`config.mk`:
```
export PLATFORM = asap7
export DESIGN_NAME = dmem_port_arbiter
export DESIGN_NICKNAME = d
export VERILOG_FILES = /design/src/rtl/dmem_port_arbiter.sv
export SDC_FILE = /design/constraint.sdc
export NUM_CORES = 1
export LEC_CHECK = 0
export BUFFER_PORTS_ARGS = -buffer_cell BUFx2_ASAP7_75t_R
export CORE_AREA = 2 2 13.7 13.9
export CORNER = WC
export CTS_CLUSTER_DIAMETER = 10
export CTS_CLUSTER_SIZE = 12
export DETAILED_ROUTE_END_ITERATION = 6
export DIE_AREA = 0 0 15.7 15.9
export PLACE_DENSITY = 0.78
export SYNTH_ARGS = -nofsm -noshare
export SYNTH_HDL_FRONTEND = slang
export SYNTH_SLANG_ARGS = --single-unit
```
`constraint.sdc`:
```
# times in ps, capacitances in fF
create_clock -name clk -period 468 [get_ports clk]
set_input_delay 93.6 -clock clk [delete_from_list [all_inputs] [get_ports clk]]
set_output_delay 93.6 -clock clk [all_outputs]
set_load 2 [all_outputs]
```
`src/rtl/dmem_port_arbiter.sv`:
```
// ============================================================================
// Module   : dmem_port_arbiter
// Purpose  : Shares one synchronous data-memory port between the CPU MEM stage
//            and a debug/loader requester; aligns lanes, routes read data and
//            raises the CPU stall. Optional build macro: DMEM_ARB_RR_EN.
// Revision : 1.0 - initial release
// ============================================================================
`default_nettype none

module dmem_port_arbiter #(
    parameter int ADDR_W   = 12,
    parameter int MAX_WAIT = 4
) (
    input  logic              clk,
    input  logic              rst_n,
    input  logic              cpu_req_i,
    input  logic [3:0]        cpu_we_i,
    input  logic [31:0]       cpu_addr_i,
    input  logic [31:0]       cpu_wdata_i,
    output logic              cpu_stall_o,
    output logic              cpu_rvalid_o,
    output logic [31:0]       cpu_rdata_o,
    output logic              cpu_misalign_o,
    input  logic              dbg_req_i,
    input  logic [3:0]        dbg_we_i,
    input  logic [31:0]       dbg_addr_i,
    input  logic [31:0]       dbg_wdata_i,
    output logic              dbg_gnt_o,
    output logic              dbg_rvalid_o,
    output logic [31:0]       dbg_rdata_o,
    output logic [3:0]        mem_we_o,
    output logic [ADDR_W-1:0] mem_addr_o,
    output logic [31:0]       mem_wdata_o,
    input  logic [31:0]       mem_rdata_i
);

    typedef enum logic [1:0] {
        ST_IDLE = 2'd0,
        ST_CPU  = 2'd1,
        ST_DBG  = 2'd2
    } owner_t;

    owner_t              owner_q, owner_d;
    logic                rd_q, rd_d;
    logic [31:0]         cpu_rdata_q;
    logic [31:0]         dbg_rdata_q;
    logic [ADDR_W-1:0]   mem_addr_q, mem_addr_d;

    logic [1:0]          w_off;
    logic [3:0]          w_cpu_lanes;
    logic                w_cpu_illegal;
    logic                w_cpu_win;
    logic                w_dbg_win;

    // Size mask is shifted into the byte lanes addressed by the low address bits
    always_comb begin
        w_off         = cpu_addr_i[1:0];
        w_cpu_lanes   = 4'b0000;
        w_cpu_illegal = 1'b0;
        case (cpu_we_i)
            4'b0001: w_cpu_lanes = 4'b0001 << w_off;
            4'b0011: begin
                w_cpu_lanes   = 4'b0011 << w_off;
                w_cpu_illegal = w_off[0];
            end
            4'b1111: begin
                w_cpu_lanes   = 4'b1111;
                w_cpu_illegal = |w_off;
            end
            default: w_cpu_lanes = 4'b0000;
        endcase
    end

`ifdef DMEM_ARB_RR_EN
    // Reset value makes debug the first winner of a simultaneous request
    logic last_dbg_q;

    assign w_dbg_win = dbg_req_i & (~cpu_req_i | ~last_dbg_q);

    always_ff @(posedge clk or negedge rst_n) begin
        if (!rst_n) begin
            last_dbg_q <= 1'b0;
        end else if (w_cpu_win || w_dbg_win) begin
            last_dbg_q <= w_dbg_win;
        end
    end
`else
    localparam int WAIT_W = (MAX_WAIT < 1) ? 1 : $clog2(MAX_WAIT + 1);
    localparam logic [WAIT_W-1:0] C_MAX_WAIT = WAIT_W'(MAX_WAIT);

    logic [WAIT_W-1:0] wait_cnt_q;

    assign w_dbg_win = dbg_req_i & (~cpu_req_i | (wait_cnt_q >= C_MAX_WAIT));

    always_ff @(posedge clk or negedge rst_n) begin
        if (!rst_n) begin
            wait_cnt_q <= '0;
        end else if (!dbg_req_i || w_dbg_win) begin
            wait_cnt_q <= '0;
        end else if (wait_cnt_q < C_MAX_WAIT) begin
            wait_cnt_q <= wait_cnt_q + 1'b1;
        end
    end
`endif

    assign w_cpu_win = cpu_req_i & ~w_dbg_win;

    assign cpu_stall_o    = cpu_req_i & ~w_cpu_win;
    assign dbg_gnt_o      = w_dbg_win;
    assign cpu_misalign_o = cpu_req_i & w_cpu_illegal;

    // Port mux; the address register keeps the RAM address stable while idle
    always_comb begin
        mem_addr_d  = mem_addr_q;
        mem_we_o    = 4'b0000;
        mem_wdata_o = 32'h0;
        owner_d     = ST_IDLE;
        rd_d        = 1'b0;
        if (w_cpu_win) begin
            mem_addr_d  = cpu_addr_i[ADDR_W+1:2];
            mem_we_o    = w_cpu_illegal ? 4'b0000 : w_cpu_lanes;
            mem_wdata_o = cpu_wdata_i;
            owner_d     = ST_CPU;
            rd_d        = ~|w_cpu_lanes;
        end else if (w_dbg_win) begin
            mem_addr_d  = dbg_addr_i[ADDR_W+1:2];
            mem_we_o    = dbg_we_i;
            mem_wdata_o = dbg_wdata_i;
            owner_d     = ST_DBG;
            rd_d        = ~|dbg_we_i;
        end
    end

    assign mem_addr_o = mem_addr_d;

    always_ff @(posedge clk or negedge rst_n) begin
        if (!rst_n) begin
            owner_q     <= ST_IDLE;
            rd_q        <= 1'b0;
            mem_addr_q  <= '0;
            cpu_rdata_q <= 32'h0;
            dbg_rdata_q <= 32'h0;
        end else begin
            owner_q    <= owner_d;
            rd_q       <= rd_d;
            mem_addr_q <= mem_addr_d;
            if (cpu_rvalid_o) begin
                cpu_rdata_q <= mem_rdata_i;
            end
            if (dbg_rvalid_o) begin
                dbg_rdata_q <= mem_rdata_i;
            end
        end
    end

    // RAM data arrives during the return cycle; outside it the last value is held
    assign cpu_rvalid_o = (owner_q == ST_CPU) & rd_q;
    assign dbg_rvalid_o = (owner_q == ST_DBG) & rd_q;
    assign cpu_rdata_o  = cpu_rvalid_o ? mem_rdata_i : cpu_rdata_q;
    assign dbg_rdata_o  = dbg_rvalid_o ? mem_rdata_i : dbg_rdata_q;

    logic w_unused_addr_bits;
    assign w_unused_addr_bits = ^{cpu_addr_i[31:ADDR_W+2], dbg_addr_i[31:ADDR_W+2],
                                  dbg_addr_i[1:0]};

endmodule

`default_nettype wire

```
`asap7_excerpts/config.mk`:
```
# Excerpt of asap7/config.mk
# The design's config.mk overrides what is set with ?=.
export DONT_USE_CELLS          = *x1p*_ASAP7* *xp*_ASAP7*
export DONT_USE_CELLS          += SDF* ICG*
export IO_PLACER_H             ?= M4
export IO_PLACER_V             ?= M5
export MIN_ROUTING_LAYER       ?= M2
export MIN_CLK_ROUTING_LAYER   ?= M4
export MAX_ROUTING_LAYER       ?= M7
```
`asap7_excerpts/tech.lef`:
```
# Excerpt of asap7/lef/asap7_tech_1x_201209.lef
LAYER M1
  TYPE ROUTING ;
  DIRECTION VERTICAL ;
  PITCH 0.036 ;
  WIDTH 0.018 ;
END M1
LAYER M2
  TYPE ROUTING ;
  DIRECTION HORIZONTAL ;
  WIDTH 0.018 ;
  PITCH 0.045 0.036 ;
END M2
LAYER M3
  TYPE ROUTING ;
  DIRECTION VERTICAL ;
  PITCH 0.036 ;
  WIDTH 0.018 ;
END M3
LAYER M4
  TYPE ROUTING ;
  DIRECTION HORIZONTAL ;
  PITCH 0.048 ;
  WIDTH 0.024 ;
END M4
LAYER M5
  TYPE ROUTING ;
  DIRECTION VERTICAL ;
  PITCH 0.048 ;
  WIDTH 0.024 ;
END M5
LAYER M6
  TYPE ROUTING ;
  DIRECTION HORIZONTAL ;
  PITCH 0.064 ;
  WIDTH 0.032 ;
END M6
LAYER M7
  TYPE ROUTING ;
  DIRECTION VERTICAL ;
  PITCH 0.064 ;
  WIDTH 0.032 ;
  TYPE ROUTING ;
  DIRECTION VERTICAL ;
END M7
# Excerpt of asap7/lef/asap7sc7p5t_28_R_1x_220121a.lef
SITE asap7sc7p5t
  CLASS CORE ;
  SIZE 0.054 BY 0.270 ;
END asap7sc7p5t
```
`asap7_excerpts/setRC.tcl`:
```
# Excerpt of asap7/setRC.tcl
# Resistance in kohm and capacitance in fF, per um of wire. Final timing uses extracted values instead.
set_layer_rc -layer M2 -resistance 4.62311E-02 -capacitance 1.84542E-01
set_layer_rc -layer M3 -resistance 3.63251E-02 -capacitance 1.53955E-01
set_layer_rc -layer M4 -resistance 2.03083E-02 -capacitance 1.89434E-01
set_layer_rc -layer M5 -resistance 1.93005E-02 -capacitance 1.71593E-01
set_layer_rc -layer M6 -resistance 1.18619E-02 -capacitance 1.76146E-01
set_layer_rc -layer M7 -resistance 1.25311E-02 -capacitance 1.47030E-01
set_wire_rc -signal -resistance 3.23151E-02 -capacitance 1.73323E-01
set_wire_rc -clock -resistance 5.13971E-02 -capacitance 1.44549E-01
```
`asap7_excerpts/cells.lib`:
```
/* Excerpt of the cell library that the flow read, with its values unchanged. Cells: for some kinds
   of gate, the type with the most total area after synthesis. Some cells of the worst setup path
   after layout are included. Some of that path's arcs have their delay table, in full. Further
   tables are examples, with their first few index points only. All files have the units and
   conditions of the first. Other cells, attributes and tables are omitted. */
/* asap7/lib/NLDM/asap7sc7p5t_AO_RVT_SS_nldm_211120.lib.gz */
library (asap7sc7p5t_AO_RVT_SS_nldm_211120) {
  delay_model : table_lookup;
  capacitive_load_unit (1,ff);
  leakage_power_unit : "1pW";
  time_unit : "1ps";
  voltage_unit : "1V";
  nom_temperature : 100;
  nom_voltage : 0.63;
  operating_conditions (PVT_0P63V_100C) {
    process : 1;
    temperature : 100;
    voltage : 0.63;
  }
  cell (AO21x1_ASAP7_75t_R) {
    area : 0.08748;
    leakage_power () {
      value : 1595.57;
    }
    pin (Y) {
      direction : output;
      function : "(A1 * A2) + (B)";
    }
    pin (A1) {
      direction : input;
      capacitance : 0.514506;
      rise_capacitance : 0.514506;
      fall_capacitance : 0.50706;
    }
    pin (A2) {
      direction : input;
      capacitance : 0.528252;
      rise_capacitance : 0.528014;
      fall_capacitance : 0.528252;
    }
    pin (B) {
      direction : input;
      capacitance : 0.529141;
      rise_capacitance : 0.525341;
      fall_capacitance : 0.529141;
    }
  }
}
/* asap7/lib/NLDM/asap7sc7p5t_INVBUF_RVT_SS_nldm_220122.lib.gz */
library (asap7sc7p5t_INVBUF_RVT_SS_nldm_211120) {
  lu_table_template (delay_template_7x7_x1) {
    variable_1 : input_net_transition;
    variable_2 : total_output_net_capacitance;
  }
  cell (BUFx3_ASAP7_75t_R) {
    area : 0.08748;
    pin (Y) {
      direction : output;
      function : "A";
      timing () {
        related_pin : "A";
        timing_sense : positive_unate;
        timing_type : combinational;
        cell_rise (delay_template_7x7_x1) {
          index_1 ("5, 10, 20, 40, 80, 160, 320");
          index_2 ("1.44, 2.88, 5.76, 11.52, 23.04, 46.08, 92.16");
          values ( \
            "21.6123, 25.3873, 32.0785, 44.7256, 69.5331, 118.873, 217.384", \
            "23.3848, 27.1437, 33.8478, 46.5008, 71.3093, 120.657, 219.173", \
            "27.1431, 30.8771, 37.5719, 50.2205, 75.0318, 124.384, 222.905", \
            "33.8486, 37.6256, 44.2903, 56.9299, 81.7746, 131.14, 229.669", \
            "43.5504, 47.4832, 54.324, 67.0602, 91.8163, 141.166, 239.709", \
            "57.0291, 61.3566, 68.4197, 81.1013, 105.991, 155.123, 253.688", \
            "75.1665, 80.082, 87.7301, 100.672, 125.284, 174.562, 273.628" \
          );
        }
      }
    }
    pin (A) {
      direction : input;
      capacitance : 0.587707;
      rise_capacitance : 0.587656;
      fall_capacitance : 0.587707;
    }
  }
}
/* asap7/lib/NLDM/asap7sc7p5t_OA_RVT_SS_nldm_211120.lib.gz */
library (asap7sc7p5t_OA_RVT_SS_nldm_211120) {
  cell (OA21x2_ASAP7_75t_R) {
    area : 0.10206;
    leakage_power () {
      value : 2495.68;
    }
    pin (Y) {
      direction : output;
      function : "(A1 * B) + (A2 * B)";
    }
    pin (A1) {
      direction : input;
      capacitance : 0.513005;
      rise_capacitance : 0.508331;
      fall_capacitance : 0.513005;
    }
    pin (A2) {
      direction : input;
      capacitance : 0.542924;
      rise_capacitance : 0.542924;
      fall_capacitance : 0.542145;
    }
    pin (B) {
      direction : input;
      capacitance : 0.531608;
      rise_capacitance : 0.531608;
      fall_capacitance : 0.525547;
    }
  }
}
/* asap7/lib/NLDM/asap7sc7p5t_SEQ_RVT_SS_nldm_220123.lib */
library (asap7sc7p5t_SEQ_RVT_SS_nldm_220123) {
  power_lut_template (passive_power_template_7x1) {
    variable_1 : input_transition_time;
  }
  cell (DFFASRHQNx1_ASAP7_75t_R) {
    area : 0.37908;
    leakage_power () {
      value : 4004.39;
    }
    pin (QN) {
      direction : output;
      function : "IQN";
    }
    pin (CLK) {
      direction : input;
      capacitance : 0.433982;
      rise_capacitance : 0.433982;
      fall_capacitance : 0.433396;
      internal_power () {
        when : "(!D * !RESETN * !SETN * !QN)";
        rise_power (passive_power_template_7x1) {
          index_1 ("5, 10, 20");
          values ( \
            "0.212268, 0.210696, 0.208206" \
          );
        }
      }
    }
    pin (D) {
      direction : input;
      capacitance : 0.527811;
      rise_capacitance : 0.527811;
      fall_capacitance : 0.521693;
    }
    pin (RESETN) {
      direction : input;
      capacitance : 0.704025;
      rise_capacitance : 0.704025;
      fall_capacitance : 0.701066;
    }
    pin (SETN) {
      direction : input;
      capacitance : 1.02641;
      rise_capacitance : 1.02641;
      fall_capacitance : 1.0259;
    }
    ff (IQN,IQNN) {
      clear : "!SETN";
      clocked_on : "CLK";
      next_state : "!D";
      preset : "!RESETN";
    }
  }
}
/* asap7/lib/NLDM/asap7sc7p5t_SIMPLE_RVT_SS_nldm_211120.lib.gz */
library (asap7sc7p5t_SIMPLE_RVT_SS_nldm_211120) {
  lu_table_template (delay_template_7x7_x1) {
    variable_1 : input_net_transition;
    variable_2 : total_output_net_capacitance;
  }
  cell (NAND2x1_ASAP7_75t_R) {
    area : 0.08748;
    leakage_power () {
      value : 1019.9;
    }
    pin (Y) {
      direction : output;
      function : "(!A) + (!B)";
      timing () {
        related_pin : "B";
        timing_sense : negative_unate;
        timing_type : combinational;
        cell_rise (delay_template_7x7_x1) {
          index_1 ("5, 10, 20, 40, 80, 160, 320");
          index_2 ("0.72, 1.44, 2.88, 5.76, 11.52, 23.04, 46.08");
          values ( \
            "12.3744, 17.2705, 26.6898, 45.2205, 82.0822, 155.694, 302.851", \
            "13.9611, 18.9133, 28.3629, 46.9443, 83.8282, 157.491, 304.64", \
            "17.548, 22.3197, 31.8669, 50.5575, 87.4359, 161.049, 308.168", \
            "23.1055, 29.3877, 39.2225, 57.8283, 94.6082, 168.332, 315.63", \
            "30.7731, 39.3122, 52.6255, 72.7843, 109.539, 182.741, 330.503", \
            "41.2719, 53.0757, 71.5333, 99.1841, 140.36, 213.306, 360.3", \
            "56.4957, 71.9807, 96.7436, 134.789, 192.036, 275.345, 422.132" \
          );
        }
      }
    }
    pin (A) {
      direction : input;
      capacitance : 0.924899;
      rise_capacitance : 0.924899;
      fall_capacitance : 0.89242;
    }
    pin (B) {
      direction : input;
      capacitance : 0.924444;
      rise_capacitance : 0.924352;
      fall_capacitance : 0.924444;
    }
  }
  cell (OR3x2_ASAP7_75t_R) {
    area : 0.10206;
    pin (Y) {
      direction : output;
      function : "(A) + (B) + (C)";
      timing () {
        related_pin : "A";
        timing_sense : positive_unate;
        timing_type : combinational;
        cell_fall (delay_template_7x7_x1) {
          index_1 ("5, 10, 20, 40, 80, 160, 320");
          index_2 ("1.44, 2.88, 5.76, 11.52, 23.04, 46.08, 92.16");
          values ( \
            "51.1194, 57.5381, 67.6837, 84.4046, 114.037, 170.513, 282.342", \
            "51.9509, 58.3748, 68.5143, 85.2434, 114.881, 171.363, 283.191", \
            "54.0732, 60.5037, 70.6478, 87.3701, 117.013, 173.489, 285.343", \
            "59.2447, 65.664, 75.7995, 92.5381, 122.189, 178.692, 290.516", \
            "70.4982, 76.9385, 87.0434, 103.805, 133.522, 190.006, 301.823", \
            "86.8614, 93.5856, 104.203, 121.497, 151.642, 208.072, 319.87", \
            "109.759, 116.902, 127.941, 145.408, 175.981, 233.115, 344.993" \
          );
        }
      }
    }
    pin (A) {
      direction : input;
      capacitance : 0.54974;
      rise_capacitance : 0.54974;
      fall_capacitance : 0.548778;
    }
    pin (B) {
      direction : input;
      capacitance : 0.50876;
      rise_capacitance : 0.501622;
      fall_capacitance : 0.50876;
    }
    pin (C) {
      direction : input;
      capacitance : 0.538296;
      rise_capacitance : 0.529822;
      fall_capacitance : 0.538296;
    }
  }
}
```
# Word level (Yosys, flattened, before mapping)
# Cells that the tools add are included.
[classes]
addsub = 1
magnitude_cmp = 2
eq_ne = 5
shifts = 2
mux = 17
bitwise = 10
n_reduce_logical = 8
[ops]
columns = ["operator", "n"]
rows = [
  ["$mux W32", 4],
  ["$mux W12", 2],
  ["$mux W4", 3],
  ["$pmux W4 S3", 1],
  ["$reduce_or A4 Y1", 2],
  ["$and A1 B1 Y1", 6],
  ["$mux W3", 2],
  ["$eq A4 B1 Y1 const B", 1],
  ["$eq A4 B2 Y1 const B", 1],
  ["$eq A4 B4 Y1 const B", 1],
  ["$mux W2", 2],
  ["$shl A1 B2 Y4 const A", 1],
  ["$shl A2 B2 Y4 const A", 1],
  ["$add A3 B1 Y3 const B", 1],
  ["$ge A3 B3 Y1 const B", 1],
  ["$logic_not A1 Y1", 3],
  ["$lt A3 B3 Y1 const B", 1],
  ["$not A1 Y1", 3],
  ["$eq A2 B1 Y1 const B", 1],
  ["$eq A2 B2 Y1 const B", 1],
  ["$mux W1", 2],
  ["$pmux W1 S2", 1],
  ["$reduce_bool A2 Y1", 1],
  ["$reduce_or A2 Y1", 1],
  ["other kinds (2)", 2],
]
[totals]
ff_bits = 82
in_bits = 172
output_inout_bits = 117
elab_cells = 51

# Depth between registers and ports, before layout
[logic_depth]
ltp_word = 7
depth_mapped = 6
depth_no_buf = 5

# Worst setup path before layout
# No wires, ideal clock.
[synth_timing]
path_type = "register -> output"
startpoint = "register wait_cnt_q[2]"
endpoint = "output mem_addr_o[3]"
arrival_time_ps = 308.8
t_required_ps = 374.4
slack_ps = 65.6
stages_incl_launch_ff = 7
path_buffers = 2
cell_sequence = "DFFASRHQNx1 -> NAND2x2 -> NAND2x2 -> BUFx12f -> INVx4 -> BUFx3 -> AO21x1"
[synth_via]
elab_chain_cells = 6
[synth_lines]
columns = ["element", "line_no", "source"]
rows = [
  ["start: declaration", "91", "logic [WAIT_W-1:0] wait_cnt_q;"],
  ["start signal: assignment", "101", "wait_cnt_q <= wait_cnt_q + 1'b1;"],
  ["$ge A3 B3 Y1 (*)", "93", "assign w_dbg_win = dbg_req_i & (~cpu_req_i | (wait_cnt_q >= C_MAX_WAIT));"],
  ["$or A1 B1 Y1 (*)", "93", ""],
  ["$and A1 B1 Y1 (*)", "93", ""],
  ["$not A1 Y1", "106", "assign w_cpu_win = cpu_req_i & ~w_dbg_win;"],
  ["$and A1 B1 Y1", "106", ""],
  ["$mux W12 (*)", "119", "if (w_cpu_win) begin"],
  ["end: declaration", "32", "output logic [ADDR_W-1:0] mem_addr_o,"],
]
# Mark *: on every way between the ends. The rest lies on a longest branch, timed or not.

# Final worst setup path
[layout_timing]
startpoint = "register owner_q[1]"
endpoint = "output cpu_rdata_o[5]"
[layout_via]
elab_chain_cells = 3
[layout_lines]
columns = ["element", "line_no", "source"]
rows = [
  ["start: declaration", "43", "owner_t owner_q, owner_d;"],
  ["start signal: assignment", "144", "owner_q <= owner_d;"],
  ["$eq A2 B1 Y1", "157", "assign cpu_rvalid_o = (owner_q == ST_CPU) & rd_q;"],
  ["$and A1 B1 Y1", "157", ""],
  ["$mux W32", "-", ""],
  ["end: declaration", "22", "output logic [31:0] cpu_rdata_o,"],
]
# No other way between the ends.

# Cells and area after synthesis, for the excerpt's cell types
[synth_cells_by_type]
columns = ["cell_type", "n", "area_um2"]
rows = [
  ["DFFASRHQNx1", 82, 31.085],
  ["OA21x2", 69, 7.042],
  ["NAND2x1", 64, 5.599],
  ["AO21x1", 52, 4.549],
  ["BUFx3", 18, 1.575],
  ["types not in the excerpt (22)", 122, 11.956],
  ["total", 407, 61.805],
]

# Slew, load and delay along the final worst setup path
# With extracted wires. A load is pins plus wire; the timer also models wire resistance, so a delay can differ from the table's value at that load.
[layout_launch]
path_type = "register -> output"
launch_clk_at_ps = 92.4
[layout_path_arcs]
columns = ["cell_type", "arc", "edges", "wire_delay_in_ps", "in_slew_ps", "fanout", "load_cap_fF", "arc_delay_ps", "t_out_ps"]
rows = [
  ["DFFASRHQNx1", "CLK -> QN", "rise -> rise", 0.0, 36.4, 2, 1.21, 92.2, 184.7],
  ["INVx1", "A -> Y", "rise -> fall", 0.1, 37.5, 1, 0.59, 16.4, 201.2],
  ["OR3x2", "A -> Y", "fall -> fall", 0.0, 15.9, 6, 8.56, 77.4, 278.6],
  ["BUFx6f", "A -> Y", "fall -> fall", 0.3, 61.6, 16, 14.11, 50.5, 329.4],
  ["NAND2x1", "B -> Y", "fall -> rise", 5.2, 38.5, 1, 0.71, 22.6, 357.1],
  ["OA21x2", "B -> Y", "rise -> rise", 0.1, 26.9, 2, 1.72, 38.0, 395.2],
  ["BUFx3", "A -> Y", "rise -> rise", 0.2, 21.4, 1, 2.50, 30.2, 425.6],
]
[layout_capture]
arrival_time_ps = 425.9
t_required_ps = 374.4
slack_ps = -51.5

==> impl_metrics.py <==
metrics = {
    "status": {
        "violations": "negative setup slack",
        "outcome": "complete, but fails checks",
    },
    "route": {
        "m3_wirelength_um": 834,
        "wl_mm": 1.94,
        "remaining_drc_errors": 0,
        "wl_m2_um": 596,
        "vias": 5572,
        "drtIter0Drc": 127,
        "post_drt_wl_per_cell_um": 2.32,
        "routed-wl-m4_um": 356,
        "vias_per_cell": 6.65,
        "first_pass_iters": 3,
        "route.antenna.remaining_nets": 0,
    },
    "power": {
        "switching_share_pct": 31.2,
        "p_leak_nw": 988,
        "p_int_mw": 0.388,
        "seq_power_share_pct": 37.8,
        "p_per_area_mw_per_mm2": 6120,
        "switchingPower_mw": 0.177,
        "vdd_ir_drop_max_v": 0.00328,
        "p_comb_share_pct": 43.9,
        "clockPowerShare_pct": 18.3,
    },
    "floorplanning": {
        "fp.dieH_um": 15.9,
        "design.die.area_sq_um": 250,
        "core_sq_um": 135,
        "rows": 43,
        "die_w_um": 15.7,
        "io_pins": 289,
        "start_util_pct": 45.9,
    },
    "timing": {
        "hold_viol": 0,
        "setup_viol": 112,
        "fin_ws_ps": -51.5,
        "fin_setup_tns_ps": -4598,
        "rsz0062_at_grt": "yes",
        "min_period_ps": 519,
        "max_clock_freq_mhz": 1920,
        "finClkSkew_ps": 5.26,
        "maxSlewHeadroom_pct": 48.1,
        "worst_pin_slew_ps": 166,
        "period_share_pct": 111,
        "drv_slew": 0,
    },
    "setup_path": {
        "cp-end-kind": "primary output",
        "cp.required_ps": 374,
        "worstPathMaxFanout": 16,
        "crit_path_start_kind": "register",
        "crit_buf_inv": 3,
        "crit_family": "simple AND/OR/NAND/NOR gates",
        "path_cells": "INVx1 > OR3x2 > BUFx6f > NAND2x1 > OA21x2 > BUFx3",
        "slowest_delay_ps": 92,
        "cp_data_arrival_time_ps": 426,
        "cpMaxStageDelayCell": "DFFASRHQNx1",
        "crit_type": "register to primary output",
    },
    "clock_tree": {
        "h-tree-depth": 3,
        "cts.path.max_buffers": 2,
        "path_clk_slew_ps": 37,
        "numCtsBuffers": 9,
        "cts_tree": "done",
        "numClockSinks": 82,
        "cts_root_buf": "BUFx4",
        "worstSkewPairLatency_ps": 93,
    },
    "grt": {
        "grt_pass1_vias": 5068,
        "globalRouteTotalUtil_pct": 8.83,
        "grt_max_degree": 51,
        "overflow": 0,
        "grt_pass1_wl_mm": 2.77,
    },
    "final_layout": {
        "multi_input_area_sq_um": 26.6,
        "regArea_sq_um": 31.1,
        "nNetsFinal": 919,
        "fillers": 685,
        "post-route-util_pct": 68.5,
        "final_common_cell": "BUFx2",
        "drive_above_1_share_pct": 52.9,
        "syn_to_final_growth_pct": 49.4,
        "final_cell_mix": "BUFx2, DFFASRHQNx1, TIEHIx1",
        "antenna_cells": 0,
    },
    "flow_run": {
        "maxCapViolations": 0,
    },
    "yosys": {
        "syn_avg_cell_area_sq_um": 0.152,
        "syn-cell-area_sq_um": 61.8,
        "seq_area_frac_synth_pct": 50.3,
        "ys_types": 27,
        "synth_seq_cells": 82,
        "synthCells": 407,
        "yosys_warnings": 1,
    },
    "hold_path": {
        "hold_class": "input port to asynchronous set/reset pin",
    },
    "placement": {
        "io_buffers": 250,
        "gp_congestion": 0.580,
        "place_hpwl_mm": 1.48,
        "dpl_worst_slack_ps": 7.28,
    },
}
power groups by stage:
stage                     Clock [mW]  Combinational (mW)  Sequential, mW
after floorplan                    0               0.129           0.215
after global placement             0               0.202           0.216
after detailed placement           0               0.205           0.216
after CTS                      0.105               0.221           0.212
after global routing           0.110               0.259           0.215
final                          0.104               0.248           0.214
synthesized netlist by cell type:
library cell	n	area (sq um)
BUFx12f	3	0.787
NOR2x1	14	1.22
INVx4	1	0.0875
OR4x2	1	0.117
AOI211x1	1	0.175
DFFASRHQNx1	82	31.1
INVx1	10	0.437
NAND2x1	64	5.60
OR4x1	1	0.102
NAND2x2	2	0.292
AO21x1	52	4.55
AO32x1	17	1.98
OA21x2	69	7.04
OA211x2	3	0.350
OAI21x1	1	0.117
AO21x2	5	0.510
AND3x1	37	3.24
BUFx6f	4	0.583
BUFx3	18	1.57
BUFx2	9	0.656
AND4x2	1	0.117
BUFx4f	3	0.350
XOR2x2	1	0.160
AND2x2	3	0.262
AND4x1	1	0.102
TIEHIx1	1	0.0437
OR3x1	3	0.262
stage by stage:
step	std cells	power, mW	hold slack [ps]	area, sq um
after floorplan	488	0.344	65.4	65.3
after global routing	838	0.584	8.42	92.3
final	838	0.565	11.1	92.3
after CTS	824	0.538	12.7	88.1
after detailed placement	801	0.421	97.4	83.7
after global placement	801	0.418	96.9	83.7
worst register-to-register path, stage delays in order, from the launching register on:
cell         delay, ps
DFFASRHQNx1         98
OR3x2               85
BUFx6f              52
NAND2x2             25
OA21x2              38
BUFx2               28
per-layer routing:
metal,up-vias,share of wire (%),GRT usage [%]
M1,2007,-,-
M2,2920,31,16.4
M3,504,43,15.4
M4,141,18,7.87
M5,0,8.0,4.42
M6,0,0,0
M7,-,0,0
registers in the layout, indices dropped and copies added (netlist names):
signal,count
rd_q,1
mem_addr_q,12
wait_cnt_q,3
cpu_rdata_q,32
dbg_rdata_q,32
owner_q,2
cells by family (layout without fill, tap and decap cells):
group / count (synthesis) / after routing / share of synthesized area [%]
AOI/OAI and AO/OA: 148 / 148 / 23.8
xor gates and xnor gates: 1 / 1 / 0.259
buffers and inverters: 48 / 312 / 7.24
DFF: 82 / 82 / 50.3
other: 1 / 82 / 0.0708
and+or+nand+nor: 127 / 127 / 18.3
cell type report:
type                            instances  area share, %
Tap cell                               86           2.72
Clock inverter                          3          0.268
Inverter                               11          0.695
Timing Repair inverter                  2          0.189
Clock buffer                           13           1.67
Timing Repair Buffer                  283           28.1
Sequential cell                        82           33.7
Multi-Input combinational cell        276           28.8
Tie cell                               82           3.88
repair_timing:
| item | in CTS | in global routing |
|---|---|---|
| setup buffers | 3 | 9 |
| endpoints found under the setup margin | 115 | 115 |
| pin swaps | 2 | 13 |
| hold buffers | 0 | 0 |
| gates resized for setup | 90 | 96 |
| cloned | 4 | 5 |
worst paths after layout:
kind,slack [ps],from,end,cells past startpoint
worst min register to register,97,dbg_rdata_q[14]$_DFF_PN0_,dbg_rdata_q[14]$_DFF_PN0_,2
max in group asynchronous,294,rst_n,dbg_rdata_q[25]$_DFF_PN0_,2
worst max-delay path,-51,owner_q[1]$_DFF_PN0_,cpu_rdata_o[5],6
min in group clk,30,dbg_addr_i[5],mem_addr_q[3]$_DFF_PN0_,2
worst max register to register,113,rd_q$_DFF_PN0_,dbg_rdata_q[0]$_DFF_PN0_,5
worst min-delay path,11,rst_n,dbg_rdata_q[9]$_DFF_PN0_,1
No activity file was read; power rests on OpenSTA's default activity.
